$ cat src/rtl/legv8_pkg.sv
// Shared LEGv8 front-end definitions: widths, fetch FSM states and queue entry layout.
package legv8_pkg;

    localparam int unsigned INSTR_W = 32;
    localparam int unsigned ADDR_W  = 64;

    localparam logic [INSTR_W-1:0] NOP = 32'hD503201F;

    typedef enum logic [1:0] {
        ST_IDLE  = 2'd0,
        ST_FETCH = 2'd1,
        ST_DRAIN = 2'd2
    } fetch_state_t;

    typedef struct packed {
        logic [ADDR_W-1:0]  pc;
        logic [INSTR_W-1:0] instr;
    } fetch_entry_t;

    function automatic logic [ADDR_W-1:0] word_align(input logic [ADDR_W-1:0] a);
        return {a[ADDR_W-1:2], 2'b00};
    endfunction

endpackage

$ cat src/rtl/fetch_fifo.sv
// Power-of-two prefetch queue with synchronous flush; push into a full queue is
// accepted only when a pop frees the head in the same cycle.
module fetch_fifo #(
    parameter int unsigned DEPTH = 2,
    parameter int unsigned WIDTH = 96,
    localparam int unsigned CW   = $clog2(DEPTH) + 1
) (
    input  logic             clock,
    input  logic             reset,
    input  logic             i_flush,
    input  logic             i_push,
    input  logic [WIDTH-1:0] i_wdata,
    input  logic             i_pop,
    output logic [WIDTH-1:0] o_rdata,
    output logic             o_empty,
    output logic [CW-1:0]    o_count
);

    localparam int unsigned AW = $clog2(DEPTH);

    logic [WIDTH-1:0] r_mem [DEPTH];
    logic [AW-1:0]    r_wr_ptr;
    logic [AW-1:0]    r_rd_ptr;
    logic [CW-1:0]    r_count;

    logic w_full;
    logic w_do_pop;
    logic w_do_push;

    assign w_full    = (r_count == CW'(DEPTH));
    assign o_empty   = (r_count == '0);
    assign o_count   = r_count;
    assign o_rdata   = r_mem[r_rd_ptr];
    assign w_do_pop  = i_pop && !o_empty;
    assign w_do_push = i_push && (!w_full || w_do_pop);

    always_ff @(posedge clock or negedge reset) begin
        if (!reset) begin
            r_wr_ptr <= '0;
            r_rd_ptr <= '0;
            r_count  <= '0;
        end else if (i_flush) begin
            r_wr_ptr <= '0;
            r_rd_ptr <= '0;
            r_count  <= '0;
        end else begin
            if (w_do_push) begin
                r_wr_ptr <= r_wr_ptr + 1'b1;
            end
            if (w_do_pop) begin
                r_rd_ptr <= r_rd_ptr + 1'b1;
            end
            if (w_do_push && !w_do_pop) begin
                r_count <= r_count + 1'b1;
            end else if (w_do_pop && !w_do_push) begin
                r_count <= r_count - 1'b1;
            end
        end
    end

    // Storage carries no reset; entries are only observed once counted valid.
    always_ff @(posedge clock) begin
        if (w_do_push && !i_flush) begin
            r_mem[r_wr_ptr] <= i_wdata;
        end
    end

endmodule

$ cat src/rtl/instruction_fetch.sv
// LEGv8 instruction fetch: single-outstanding request engine feeding a prefetch queue,
// with redirect handling that drains an in-flight response before refetching.
module instruction_fetch
    import legv8_pkg::*;
#(
    parameter logic [63:0] RESET_PC = 64'h0,
    parameter int unsigned QDEPTH   = 2
) (
    input  logic               clock,
    input  logic               reset,
    output logic               imem_req,
    output logic [ADDR_W-1:0]  imem_addr,
    input  logic               imem_ack,
    input  logic [INSTR_W-1:0] imem_data,
    output logic               instr_valid,
    output logic [INSTR_W-1:0] instr,
    output logic [ADDR_W-1:0]  instr_pc,
    input  logic               instr_ready,
    input  logic               redirect,
    input  logic [ADDR_W-1:0]  redirect_pc
);

    localparam int unsigned CW = $clog2(QDEPTH) + 1;
    localparam logic [CW-1:0] DEPTH_C = CW'(QDEPTH);

    fetch_state_t r_state;
    logic              r_req;
    logic [ADDR_W-1:0] r_addr;
    logic [ADDR_W-1:0] r_fetch_pc;
    fetch_entry_t      r_hold;

    fetch_state_t      w_state_next;
    logic              w_req_next;
    logic [ADDR_W-1:0] w_addr_next;
    logic [ADDR_W-1:0] w_fetch_pc_next;
    logic [ADDR_W-1:0] w_target;
    logic [CW-1:0]     w_occ_next;
    logic [CW-1:0]     w_count;
    logic              w_empty;
    logic              w_ack;
    logic              w_push;
    logic              w_pop;
    fetch_entry_t      w_head;
    fetch_entry_t      w_wentry;

    // An ack only counts against a raised request, so stray acks are ignored.
    assign w_ack    = r_req && imem_ack;
    assign w_pop    = !w_empty && instr_ready;
    assign w_push   = w_ack && (r_state == ST_FETCH) && !redirect;
    assign w_target = word_align(redirect_pc);
    assign w_wentry = '{pc: r_addr, instr: imem_data};

    fetch_fifo #(
        .DEPTH (QDEPTH),
        .WIDTH ($bits(fetch_entry_t))
    ) u_fifo (
        .clock   (clock),
        .reset   (reset),
        .i_flush (redirect),
        .i_push  (w_push),
        .i_wdata (w_wentry),
        .i_pop   (w_pop),
        .o_rdata (w_head),
        .o_empty (w_empty),
        .o_count (w_count)
    );

    always_comb begin
        w_state_next    = r_state;
        w_fetch_pc_next = r_fetch_pc;
        case (r_state)
            ST_IDLE:  w_state_next = ST_FETCH;
            ST_FETCH: if (redirect && r_req && !imem_ack) w_state_next = ST_DRAIN;
            ST_DRAIN: if (w_ack) w_state_next = ST_FETCH;
            default:  w_state_next = ST_IDLE;
        endcase

        if (redirect) begin
            w_fetch_pc_next = w_target;
        end else if (w_push) begin
            w_fetch_pc_next = r_fetch_pc + 64'd4;
        end

        if (redirect) begin
            w_occ_next = '0;
        end else begin
            w_occ_next = w_count + CW'(w_push) - CW'(w_pop);
        end

        // A raised request is never withdrawn; otherwise issue against the post-edge occupancy.
        if (r_req && !imem_ack) begin
            w_req_next  = 1'b1;
            w_addr_next = r_addr;
        end else begin
            w_req_next  = (w_state_next == ST_FETCH) && (w_occ_next < DEPTH_C);
            w_addr_next = w_req_next ? w_fetch_pc_next : r_addr;
        end
    end

    always_ff @(posedge clock or negedge reset) begin
        if (!reset) begin
            r_state    <= ST_IDLE;
            r_req      <= 1'b0;
            r_addr     <= RESET_PC;
            r_fetch_pc <= RESET_PC;
            r_hold     <= '0;
        end else begin
            r_state    <= w_state_next;
            r_req      <= w_req_next;
            r_addr     <= w_addr_next;
            r_fetch_pc <= w_fetch_pc_next;
            if (!w_empty) begin
                r_hold <= w_head;
            end
        end
    end

    assign imem_req    = r_req;
    assign imem_addr   = r_addr;
    assign instr_valid = !w_empty;
    assign instr       = w_empty ? r_hold.instr : w_head.instr;
    assign instr_pc    = w_empty ? r_hold.pc    : w_head.pc;

endmodule

$ cat config.mk
export PLATFORM = asap7
export DESIGN_NAME = instruction_fetch
export DESIGN_NICKNAME = d
export VERILOG_FILES = /design/src/rtl/legv8_pkg.sv /design/src/rtl/fetch_fifo.sv /design/src/rtl/instruction_fetch.sv
export SDC_FILE = /design/constraint.sdc
export NUM_CORES = 1
export LEC_CHECK = 0
export ABC_AREA = 1
export BUFFER_PORTS_ARGS = -buffer_cell BUFx2_ASAP7_75t_R
export CAP_MARGIN = 20
export CORE_AREA = 1 1 40.1 32.5
export CORNER = BC
export DETAILED_ROUTE_END_ITERATION = 8
export DIE_AREA = 0 0 41.1 33.5
export PLACE_DENSITY = 0.41
export SYNTH_ARGS = -nofsm -noshare
export SYNTH_HDL_FRONTEND = slang
export SYNTH_SLANG_ARGS = --single-unit
$ cat constraint.sdc
# times in ps, capacitances in fF
create_clock -name clock -period 250 [get_ports clock]
set_input_delay 75 -clock clock [delete_from_list [all_inputs] [get_ports clock]]
set_output_delay 75 -clock clock [all_outputs]
set_load 1 [all_outputs]
==> results.py, run 1 <==
metrics = {
    "status": {
        "outcome": "complete, but fails checks",
        "failed_checks": "negative setup slack",
    },
    "cts": {
        "cts_inserted_buffers": 25,
        "h-tree-depth": 1,
        "cts_tree": "done",
        "clock_path_buffers": 3,
        "cts.sinks": 423,
        "path_clk_slew_ps": 18,
        "root_buffer": "BUFx8",
        "clk_latency_ps": 79,
    },
    "worst_setup_path": {
        "crit_type": "flop to output pin",
        "cpLargestDelayFamily": "flip-flops",
        "critPathBufInv": 3,
        "r2r_cells": 13,
        "slowest_delay_ps": 51,
        "cp-start-kind": "flop",
        "required_ps": 175,
        "reg2reg_slack_ps": -13,
        "end_kind": "output pin",
        "crit_slowest_cell": "DFFASRHQNx1",
        "worst_r2r_startpoint": "r_state[1]",
        "cp_max_fo": 33,
        "crit_start": "u_fifo.o_count[0]",
        "arrival_ps": 255,
        "path_cells": "NAND2x2 -> BUFx6f -> BUFx12f -> OA21x2 -> BUFx3",
        "r2r-end": "imem_addr[51]",
    },
    "grt": {
        "grt_max_degree": 88,
        "grt_pass1_vias": 20100,
        "grt_pass1_wl_mm": 12.2,
        "globalRouteOverflowTotal": 0,
        "grt_usage_pct": 7.14,
    },
    "sta": {
        "min_period_over_period_pct": 132,
        "skew_ps": 9.72,
        "tightest_slew_ps": 260,
        "layout_min_cycle_time_ps": 330,
        "clock.fmax_mhz": 3030,
        "finalHoldViolCount": 0,
        "timing.final.ws_setup_ps": -80.5,
        "finalMaxSlewViolations": 0,
        "whs_ps": 12.2,
        "relSlewSlack_pct": 18.8,
        "setup_viol_count_final": 150,
        "rsz0062_at_grt": "true",
    },
    "route": {
        "routed_wl_mm": 8.53,
        "dr.pass1.iters": 4,
        "drc_errors": 0,
        "drt-wirelength-per-cell_um": 2.63,
        "vias_per_cell": 6.64,
        "drt-initial-drc-count": 310,
        "ant_nets": 0,
        "vias": 21600,
    },
    "finish": {
        "n_antenna_cell": 0,
        "drive_gt1_share_pct": 29.1,
        "multi_input_area_um2": 135,
        "final_common_cell": "INVx1",
        "fill_cells": 5780,
        "nNetsFinal": 3040,
        "utilization_pct": 30.7,
        "final_cell_mix": "INVx1, AO21x1, DFFASRHQNx1, TIEHIx1, NOR2x1",
        "area.growth.synth_to_final_pct": 24.0,
        "seq_area_um2": 144,
    },
    "power": {
        "leakagePower_nw": 204,
        "vdd_drop_max_uv": 6470,
        "p_per_area_mw_per_mm2": 31000,
    },
    "yosys": {
        "netlist.area_leader.share_pct": 28.9,
        "ys_seq_area_share_pct": 47.4,
        "synth.area.top_cells": "DFFASRHQNx1, DFFHQNx1, AO21x1",
        "yosysTopAreaCell": "DFFASRHQNx1",
        "syn_area_um2": 303,
        "avgSynthCellArea_um2": 0.131,
        "synth_seq_cells": 423,
        "yosysUniqueCellTypes": 36,
        "yosysWarnings": 1,
        "synthCells": 2311,
    },
    "floorplanning": {
        "pin_count": 263,
        "fp.dieArea_mm2": 0.00138,
        "core_mm2": 0.00122,
        "start_util_pct": 24.8,
        "die_w_um": 41.1,
        "rows": 116,
        "die-height_um": 33.5,
    },
    "job": {
        "drv_cap": 0,
    },
    "worst_hold_path": {
        "min_path_cells": 2,
        "hp-start": "imem_data[30]",
        "holdPathEnd": "u_fifo.r_mem[1][30]",
        "min_path_type": "input port to flop",
    },
    "placed_design": {
        "hpwlAfterDp_mm": 6.50,
        "numPortBuffers": 260,
        "place.gp.congestion": 0.564,
    },
}
-- power by group --
group	total, W	leakage (nW)	switching (W)	internal [W]
sequential	0.00471	57.0	0.000494	0.00421
clock	0.00200	9.47	0.00101	0.000985
combinational	0.00496	137	0.00240	0.00256
total	0.0117	204	0.00391	0.00775
-- routing by layer --
metal  track usage [%]  routed length [µm]  share of wire (%)  up-vias
M1                   -                   -                  -     8230
M2                17.2                3710                 43    12200
M3                14.8                4120                 48      855
M4                1.49                 457                5.4      224
M5                1.23                 245                2.9        0
M6                   0                   0                  0        0
M7                   0                   0                  0        -
-- worst register-to-register path, stage delays in order (launching register included) --
cell	delay, ps
DFFASRHQNx1	49
INVx2	13
NOR2x2	12
NAND2x2	15
NOR2x2	14
BUFx6f	19
BUFx6f	17
BUFx12f	16
NAND2x2	10
NOR3x2	18
NAND2x1	15
XOR2x2	27
AOI21x1	10
AOI21x1	11
-- worst max-delay path by stage --
stage | end | depth (start not counted)
3_5_place_dp | imem_addr[46] | 12
6_report | instr_pc[28] | 5
3_3_place_gp | imem_addr[46] | 12
2_1_floorplan | imem_addr[52] | 13
4_1_cts | instr_pc[30] | 5
5_1_grt | instr_pc[50] | 7
-- cells in the mapped netlist, drive strengths merged --
| cell type | n |
|---|---|
| INV | 421 |
| AO21 | 302 |
| NOR2 | 270 |
| DFFASRHQN | 231 |
| NAND2 | 225 |
| DFFHQN | 192 |
| OA21 | 140 |
| BUF | 124 |
| AND3 | 109 |
| AOI21 | 82 |
| AND2 | 48 |
| OAI21 | 44 |
| AOI22 | 34 |
| XOR2 | 23 |
| NOR3 | 16 |
| NAND3 | 14 |
| XNOR2 | 11 |
| OR2 | 9 |
| AND4 | 7 |
| AO22 | 2 |
| AO32 | 2 |
| AO31 | 1 |
| AOI211 | 1 |
| OA211 | 1 |
| OAI22 | 1 |
| TIEHI | 1 |
-- per-stage QoR --
step | TNS [ps] | worst slack, ps | power, W | area, µm² | std cells
5_1_grt | -9218 | -94.7 | 0.0121 | 376 | 3248
3_5_place_dp | -7449 | -38.1 | 0.00929 | 351 | 3149
2_1_floorplan | -320 | -7.74 | 0.00794 | 315 | 2541
6_report | -7359 | -80.5 | 0.0117 | 376 | 3248
4_1_cts | -7492 | -82.6 | 0.0113 | 363 | 3196
3_3_place_gp | -7356 | -39.0 | 0.00926 | 351 | 3149
-- sequential cells by signal, indices dropped and copies added (netlist names) --
| register | cells |
|---|---|
| u_fifo.o_count | 2 |
| r_fetch_pc | 64 |
| r_state | 2 |
| u_fifo.r_mem | 192 |
| u_fifo.r_wr_ptr | 1 |
| u_fifo.r_rd_ptr | 1 |
| imem_req | 1 |
| r_hold | 96 |
| imem_addr | 64 |
-- cell families (layout without fill, tap and decap cells) --
| kind of cell | Yosys count | in the layout | synth area share [%] |
|---|---|---|---|
| compound gates | 610 | 610 | 20.3 |
| xor+xnor | 34 | 34 | 1.80 |
| buf+inv | 545 | 961 | 9.43 |
| flops | 423 | 423 | 47.4 |
| other cells | 1 | 231 | 0.0144 |
| simple gates | 698 | 698 | 21.1 |
-- what timing repair did --
item                                    CTS  global route
setup buffers                             1            41
hold buffers                              1             0
pin swaps                                 6            46
gates cloned                              0            13
resized for setup                        51           175
hold endpoints to repair                  5             0
endpoints found under the setup margin  119           170
-- cell type report --
cell class,instances,share of cell area [%]
tap,291,2.26
sequential,423,38.2
tie,231,2.69
inverter,421,4.98
clock buffer,28,2.19
timing repair buffer,495,13.2
multi-input combinational,1342,35.9
clock inverter,17,0.520
(Power assumes the default switching activity.)
==> run 2, diff against run 1 <==
Settings changed: CORE_AREA 1 1 40.1 32.5 to 1 1 40.2 32.6, DIE_AREA 0 0 41.1 33.5 to 0 0 41.2 33.6, SYNTH_HIERARCHICAL set to 1, SYNTH_MINIMUM_KEEP_SIZE set to 0.
==> run 2 against run 1 <==
  * Largest power group unchanged
  * Routed wire length fell by 3.2%
  * The flow still finishes with violations (negative setup slack)
  * Register-to-register slack worse by 23 ps
  * Sequential share of layout area is 1.4 points lower
  * Largest cell class is now multi-input combinational cells
  * Critical endpoint is now instr_pc[31]
==> results.py, run 2 <==
metrics = {
    "route": {
        "routed_wl_mm": 8.25,
        "dr.pass1.iters": 4,
        "drc_errors": 0,
        "vias_per_cell": 6.40,
        "drt-initial-drc-count": 379,
        "vias": 20500,
        "ant_nets": 0,
        "wl_m4_um": 405,
        "drt-wirelength-per-cell_um": 2.58,
        "drt-m2-wl_mm": 3.58,
        "m3WireLength_mm": 3.94,
    },
    "cts": {
        "root_buffer": "BUFx8",
        "path_clk_slew_ps": 21,
        "cts_inserted_buffers": 25,
        "cts.sinks": 423,
        "clk_latency_ps": 76,
        "cts_tree": "done",
        "h-tree-depth": 1,
        "clock_path_buffers": 3,
    },
    "grt": {
        "grt_max_degree": 37,
        "top_usage_layer": "M2",
        "grt_usage_pct": 6.77,
        "grt_pass1_wl_mm": 11.6,
        "m4_usage_pct": 1.64,
        "grt_pass1_vias": 19000,
        "m2_usage_pct": 16.1,
        "m3_usage_pct": 13.7,
        "globalRouteOverflowTotal": 0,
    },
    "status": {
        "outcome": "complete, but fails checks",
        "failed_checks": "negative setup slack",
    },
    "finish": {
        "fill_cells": 5777,
        "fin_area_um2": 391,
        "seq_area_um2": 144,
        "n_antenna_cell": 0,
        "nNetsFinal": 2993,
        "utilization_pct": 31.9,
        "final_cell_mix": "NOR2x1, INVx1, BUFx2, DFFASRHQNx1, TIEHIx1",
        "largest_reg_flops": 192,
        "multi_input_area_um2": 149,
        "final_common_cell": "NOR2x1",
        "final_cells": 3201,
        "largest-register": "u_fifo/r_mem",
        "reg_top3": "u_fifo/r_mem (192), r_hold (96)",
        "drive_gt1_share_pct": 38.2,
        "area.growth.synth_to_final_pct": 28.1,
    },
    "floorplanning": {
        "pin_count": 263,
        "core_mm2": 0.00123,
        "die-height_um": 33.6,
        "fp.dieArea_mm2": 0.00138,
        "die_w_um": 41.2,
        "rows": 116,
        "start_util_pct": 24.9,
    },
    "yosys": {
        "synth_seq_cells": 423,
        "yosysWarnings": 33,
        "yosysTopAreaCell": "DFFASRHQNx1",
        "syn_area_um2": 305,
        "synth_ff_type": "DFFASRHQNx1",
        "yosys-top-cells-count": "NAND2x1, NOR2x1, INVx1",
        "ys_seq_area_share_pct": 47.0,
        "synth_most_common_cell": "NAND2x1",
        "synthCells": 2242,
        "yosysUniqueCellTypes": 36,
        "avgSynthCellArea_um2": 0.136,
        "netlist.area_leader.share_pct": 28.7,
        "ys_async_sr_fraction_pct": 54.6,
        "synth.area.top_cells": "DFFASRHQNx1, DFFHQNx1, NAND2x1",
    },
    "sta": {
        "finalMaxSlewViolations": 0,
        "clock.fmax_mhz": 3160,
        "rsz0062_at_grt": "true",
        "timing.final.ws_setup_ps": -66.3,
        "relSlewSlack_pct": 75.3,
        "min_period_over_period_pct": 127,
        "skew_ps": 8.13,
        "finalHoldViolCount": 0,
        "tightest_slew_ps": 79.2,
        "setup_viol_count_final": 356,
        "layout_min_cycle_time_ps": 316,
    },
    "worst_hold_path": {
        "min_path_type": "input port to flop",
        "min_path_cells": 2,
    },
    "worst_setup_path": {
        "arrival_ps": 241,
        "cp-start-kind": "flop",
        "r2r_cells": 16,
        "crit_type": "flop to output pin",
        "required_ps": 175,
        "end_kind": "output pin",
        "cp_max_fo": 16,
    },
    "power": {
        "vdd_drop_max_uv": 9820,
        "p_per_area_mw_per_mm2": 35400,
        "power_w": 0.0138,
        "leakagePower_nw": 243,
    },
    "placed_design": {
        "hpwlAfterDp_mm": 6.20,
        "numPortBuffers": 260,
        "preCtsSetupSlack_ps": -41.5,
        "dp_cells": 3075,
        "place.gp.congestion": 0.566,
        "place_area_um2": 355,
    },
    "job": {
        "drv_cap": 0,
    },
}
-- run 2: cell count changes after synthesis, sizes merged, moves of 24 or more --
| cell | delta |
|---|---|
| INV | -135 |
| NAND2 | +134 |
| AOI21 | -32 |
| AO21 | -94 |
| AOI22 | -31 |
| AND2 | +24 |
| NOR2 | +75 |
| OA21 | +63 |
| OAI21 | +27 |
| AND3 | -90 |
-- run 2: per-layer routing --
metal | share of wire [%] | up-vias
M1 | - | 8005
M2 | 43 | 11600
M3 | 48 | 654
M4 | 4.9 | 240
M5 | 4.0 | 0
M6 | 0 | 0
M7 | 0 | -
-- run 2: critical path, stage by stage (launching register included) --
cell	delay [ps]
DFFASRHQNx1	49
BUFx6f	19
BUFx6f	24
NOR2x1	11
AO21x1	17
AO21x1	18
BUFx2	16
-- run 2: cell families after synthesis --
group / after synthesis / share of synthesized area (%)
flops: 423 / 47.0
buf+inv: 401 / 8.04
xor+xnor: 45 / 2.39
simple gates: 827 / 24.6
compound gates: 544 / 17.9
other cells: 2 / 0.0287
-- run 2: timing repair --
| action | CTS | global route |
|---|---|---|
| endpoints found under the setup margin | 105 | 354 |
| cloned | 10 | 31 |
| pin swaps | 4 | 12 |
| hold endpoints to repair | 14 | 0 |
| hold buffers | 1 | 0 |
| setup buffers | 6 | 33 |
| resized for setup | 85 | 248 |
-- run 2: layout make-up --
type / instances / area share [%]
timing repair inverter: 1 / 0.0224
timing repair buffer: 508 / 14.5
tap: 291 / 2.17
tie: 231 / 2.59
multi-input combinational: 1416 / 38.1
sequential: 423 / 36.7
clock buffer: 31 / 2.31
clock inverter: 14 / 0.328
inverter: 286 / 3.27
-- run 2: stage by stage --
step	hold WS, ps	TNS [ps]
final	8.93	-12729
after floorplan	35.4	-4082
after global routing	5.03	-17485
after global placement	36.7	-9468
after detailed placement	36.7	-8960
after CTS	2.73	-6843
-- run 2: path summary, 6_finish.rpt --
| kind | end | slack (ps) | from |
|---|---|---|---|
| setup / recovery | instr_pc[31] | -66 | u_fifo/r_rd_ptr |
| hold / removal | u_fifo/r_mem[0][1] | 9 | imem_data[1] |
| setup reg to reg | u_fifo/r_mem[0][52] | -36 | u_fifo/o_count[0] |
| hold reg to reg | r_fetch_pc[1] | 39 | r_fetch_pc[1] |
| max in group asynchronous | r_fetch_pc[52] | 147 | reset |
| min in group asynchronous | r_hold[27] | 14 | reset |
-- run 2: where the power goes --
part,leakage [nW],switching [W],internal [W],total (W)
registers,53.5,0.000850,0.00431,0.00516
logic,179,0.00308,0.00356,0.00664
clock network,9.99,0.000988,0.00106,0.00205
==> run 3, diff against run 2 <==
--- a/config.mk
+++ b/config.mk
@@ -14,4 +14,5 @@
 export DIE_AREA = 0 0 41.2 33.6
 export PLACE_DENSITY = 0.41
+export SLEW_MARGIN = 10
 export SYNTH_ARGS = -nofsm -noshare
 export SYNTH_HDL_FRONTEND = slang
==> constraint.sdc (replaced) <==
# times in ps, capacitances in fF
create_clock -name clock -period 250 [get_ports clock]
set_input_delay 12.5 -clock clock [delete_from_list [all_inputs] [get_ports clock]]
set_output_delay 12.5 -clock clock [all_outputs]
set_load 1 [all_outputs]
==> run 3 against run 2 <==
  * The flow still finishes with violations (negative setup slack)
  * Fmax rose by 17%
  * Core utilization up 2.0 points
  * First-iteration DRC count is 20% lower
  * Routed wire length grew 5.5%
  * Hold slack worse by 2.6 ps
  * Critical path depth is 3 higher
  * Final cell count up 14%
  * Clock power about the same
  * Total power rose by 1.4%
==> results.py, run 3 (synthesized netlist as in run 2, its figures left out) <==
metrics = {
    "status": {
        "outcome": "complete, but fails checks",
        "failed_checks": "negative setup slack",
    },
    "sta": {
        "setup_tns_ps": -1295,
        "whs_ps": 6.34,
        "tightest_slew_ps": 174,
        "layout_min_cycle_time_ps": 270,
        "finalHoldViolCount": 0,
        "timing.final.ws_setup_ps": -19.8,
        "min_period_over_period_pct": 108,
        "finalMaxSlewViolations": 0,
        "relSlewSlack_pct": 45.7,
        "skew_ps": 8.71,
        "setup_viol_count_final": 136,
        "rsz0062_at_grt": "true",
        "clock.fmax_mhz": 3710,
    },
    "worst_setup_path": {
        "crit_type": "flop to output pin",
        "slowest_delay_ps": 43,
        "arrival_ps": 257,
        "reg2reg_slack_ps": -11,
        "worst_r2r_startpoint": "u_fifo/o_count[1]",
        "end_kind": "output pin",
        "cp-start-kind": "flop",
        "cp_max_fo": 7,
        "path_cells": "AND2x2 -> INVx3 -> BUFx12f -> BUFx16f -> BUFx6f -> BUFx4f -> NOR2x2 -> AO21x1 -> BUFx2",
        "crit_slowest_cell": "DFFASRHQNx1",
        "required_ps": 238,
        "crit_start": "u_fifo/o_count[1]",
    },
    "power": {
        "internal_power_w": 0.00921,
        "p_per_area_mw_per_mm2": 33800,
        "combPwrFrac_pct": 49.6,
        "switching_share_pct": 34.4,
        "pwr-share-seq_pct": 35.9,
        "clkPwrFrac_pct": 14.5,
        "vdd_drop_max_uv": 8940,
        "power_switching_w": 0.00483,
        "leakagePower_nw": 244,
    },
    "finish": {
        "final_cell_mix": "BUFx2, NAND2x1, NOR2x1, INVx1",
        "final_common_cell": "BUFx2",
        "area.growth.synth_to_final_pct": 36.2,
        "nNetsFinal": 3447,
        "utilization_pct": 33.9,
        "largest_reg_flops": 192,
        "largest-register": "u_fifo/r_mem",
        "reg_top3": "u_fifo/r_mem (192), r_hold (96)",
        "drive_gt1_share_pct": 42.2,
        "final_cells": 3655,
        "n_antenna_cell": 0,
    },
    "worst_hold_path": {
        "hp-start": "redirect_pc[35]",
        "min_path_type": "input port to flop",
    },
    "floorplanning": {
        "start_util_pct": 24.9,
        "core_mm2": 0.00123,
        "die-height_um": 33.6,
        "die_w_um": 41.2,
        "pin_count": 263,
        "rows": 116,
        "fp.dieArea_mm2": 0.00138,
    },
    "cts": {
        "path_clk_slew_ps": 15,
        "cts_inserted_buffers": 25,
        "cts_tree": "done",
        "cts.sinks": 423,
        "root_buffer": "BUFx8",
        "clk_latency_ps": 78,
        "clock_path_buffers": 3,
        "h-tree-depth": 1,
    },
    "placed_design": {
        "numPortBuffers": 260,
        "place.gp.congestion": 0.557,
        "dp_cells": 3034,
        "hpwlAfterDp_mm": 6.05,
    },
    "grt": {
        "grt_pass1_vias": 21000,
        "grt_max_degree": 46,
        "grt_pass1_wl_mm": 12.3,
        "grt_usage_pct": 7.15,
        "globalRouteOverflowTotal": 0,
    },
    "job": {
        "drv_cap": 0,
    },
    "route": {
        "drt-initial-drc-count": 304,
        "vias_per_cell": 6.21,
        "drt-m2-wl_mm": 3.77,
        "wl_m4_um": 394,
        "routed_wl_mm": 8.70,
        "drt-wirelength-per-cell_um": 2.38,
        "ant_nets": 0,
        "vias": 22700,
        "m3WireLength_mm": 4.27,
        "drc_errors": 0,
        "dr.pass1.iters": 4,
    },
}
## run 3: worst paths after layout
path | endpoint | cells past startpoint
min in group asynchronous | u_fifo/o_count[1] | 6
worst max register to register | imem_addr[45] | 15
worst min register to register | r_fetch_pc[1] | 1
max in group asynchronous | imem_addr[15] | 7
worst min-delay path | r_fetch_pc[35] | 7
worst max-delay path | instr_pc[58] | 9
## run 3: power by group through the flow
stage | Sequential [W] | Combinational [W] | Clock (W)
floorplan | 0.00502 | 0.00401 | 0
global placement | 0.00508 | 0.00548 | 0
detailed placement | 0.00508 | 0.00550 | 0
CTS | 0.00503 | 0.00609 | 0.00209
global route | 0.00509 | 0.00733 | 0.00216
finish | 0.00504 | 0.00697 | 0.00204
## run 3: worst max-delay path, delay by kind of cell, from the launching register on
family          cells  cell delay, ps
simple gates        2              26
buf+inv             6              84
flops               1              43
compound gates      1              19
## run 3: through the flow
stage	total power (W)	area [µm²]	worst slack [ps]
after detailed placement	0.0106	345	3.29
after global routing	0.0146	416	-36.7
after CTS	0.0132	395	-18.2
after global placement	0.0106	345	2.02
final	0.0140	416	-19.8
after floorplan	0.00904	315	0.244
## run 3: final cells by class
| cell class | instances | area [µm²] |
|---|---|---|
| clock buffer | 37 | 9.48 |
| clock inverter | 8 | 1.08 |
| fill | 5989 | 810 |
| inverter | 286 | 12.7 |
| multi-input combinational | 1416 | 141 |
| sequential | 423 | 144 |
| tap | 291 | 8.49 |
| tie | 231 | 10.1 |
| timing repair buffer | 963 | 89.6 |
## run 3: timing repair
item,in CTS,in global routing
endpoints found under the hold margin,387,1
setup buffers,15,83
pin swaps,5,37
setup endpoints to repair,98,302
gates resized for setup,94,216
gates cloned,18,26
hold buffers,439,1
## run 3: per-layer routing
metal | global-route usage (%) | share of wire, % | up-vias
M1 | - | - | 8912
M2 | 17.1 | 43 | 12800
M3 | 15.0 | 49 | 747
M4 | 1.35 | 4.5 | 238
M5 | 1.26 | 3.1 | 0
M6 | 0 | 0 | 0
M7 | 0 | 0 | -
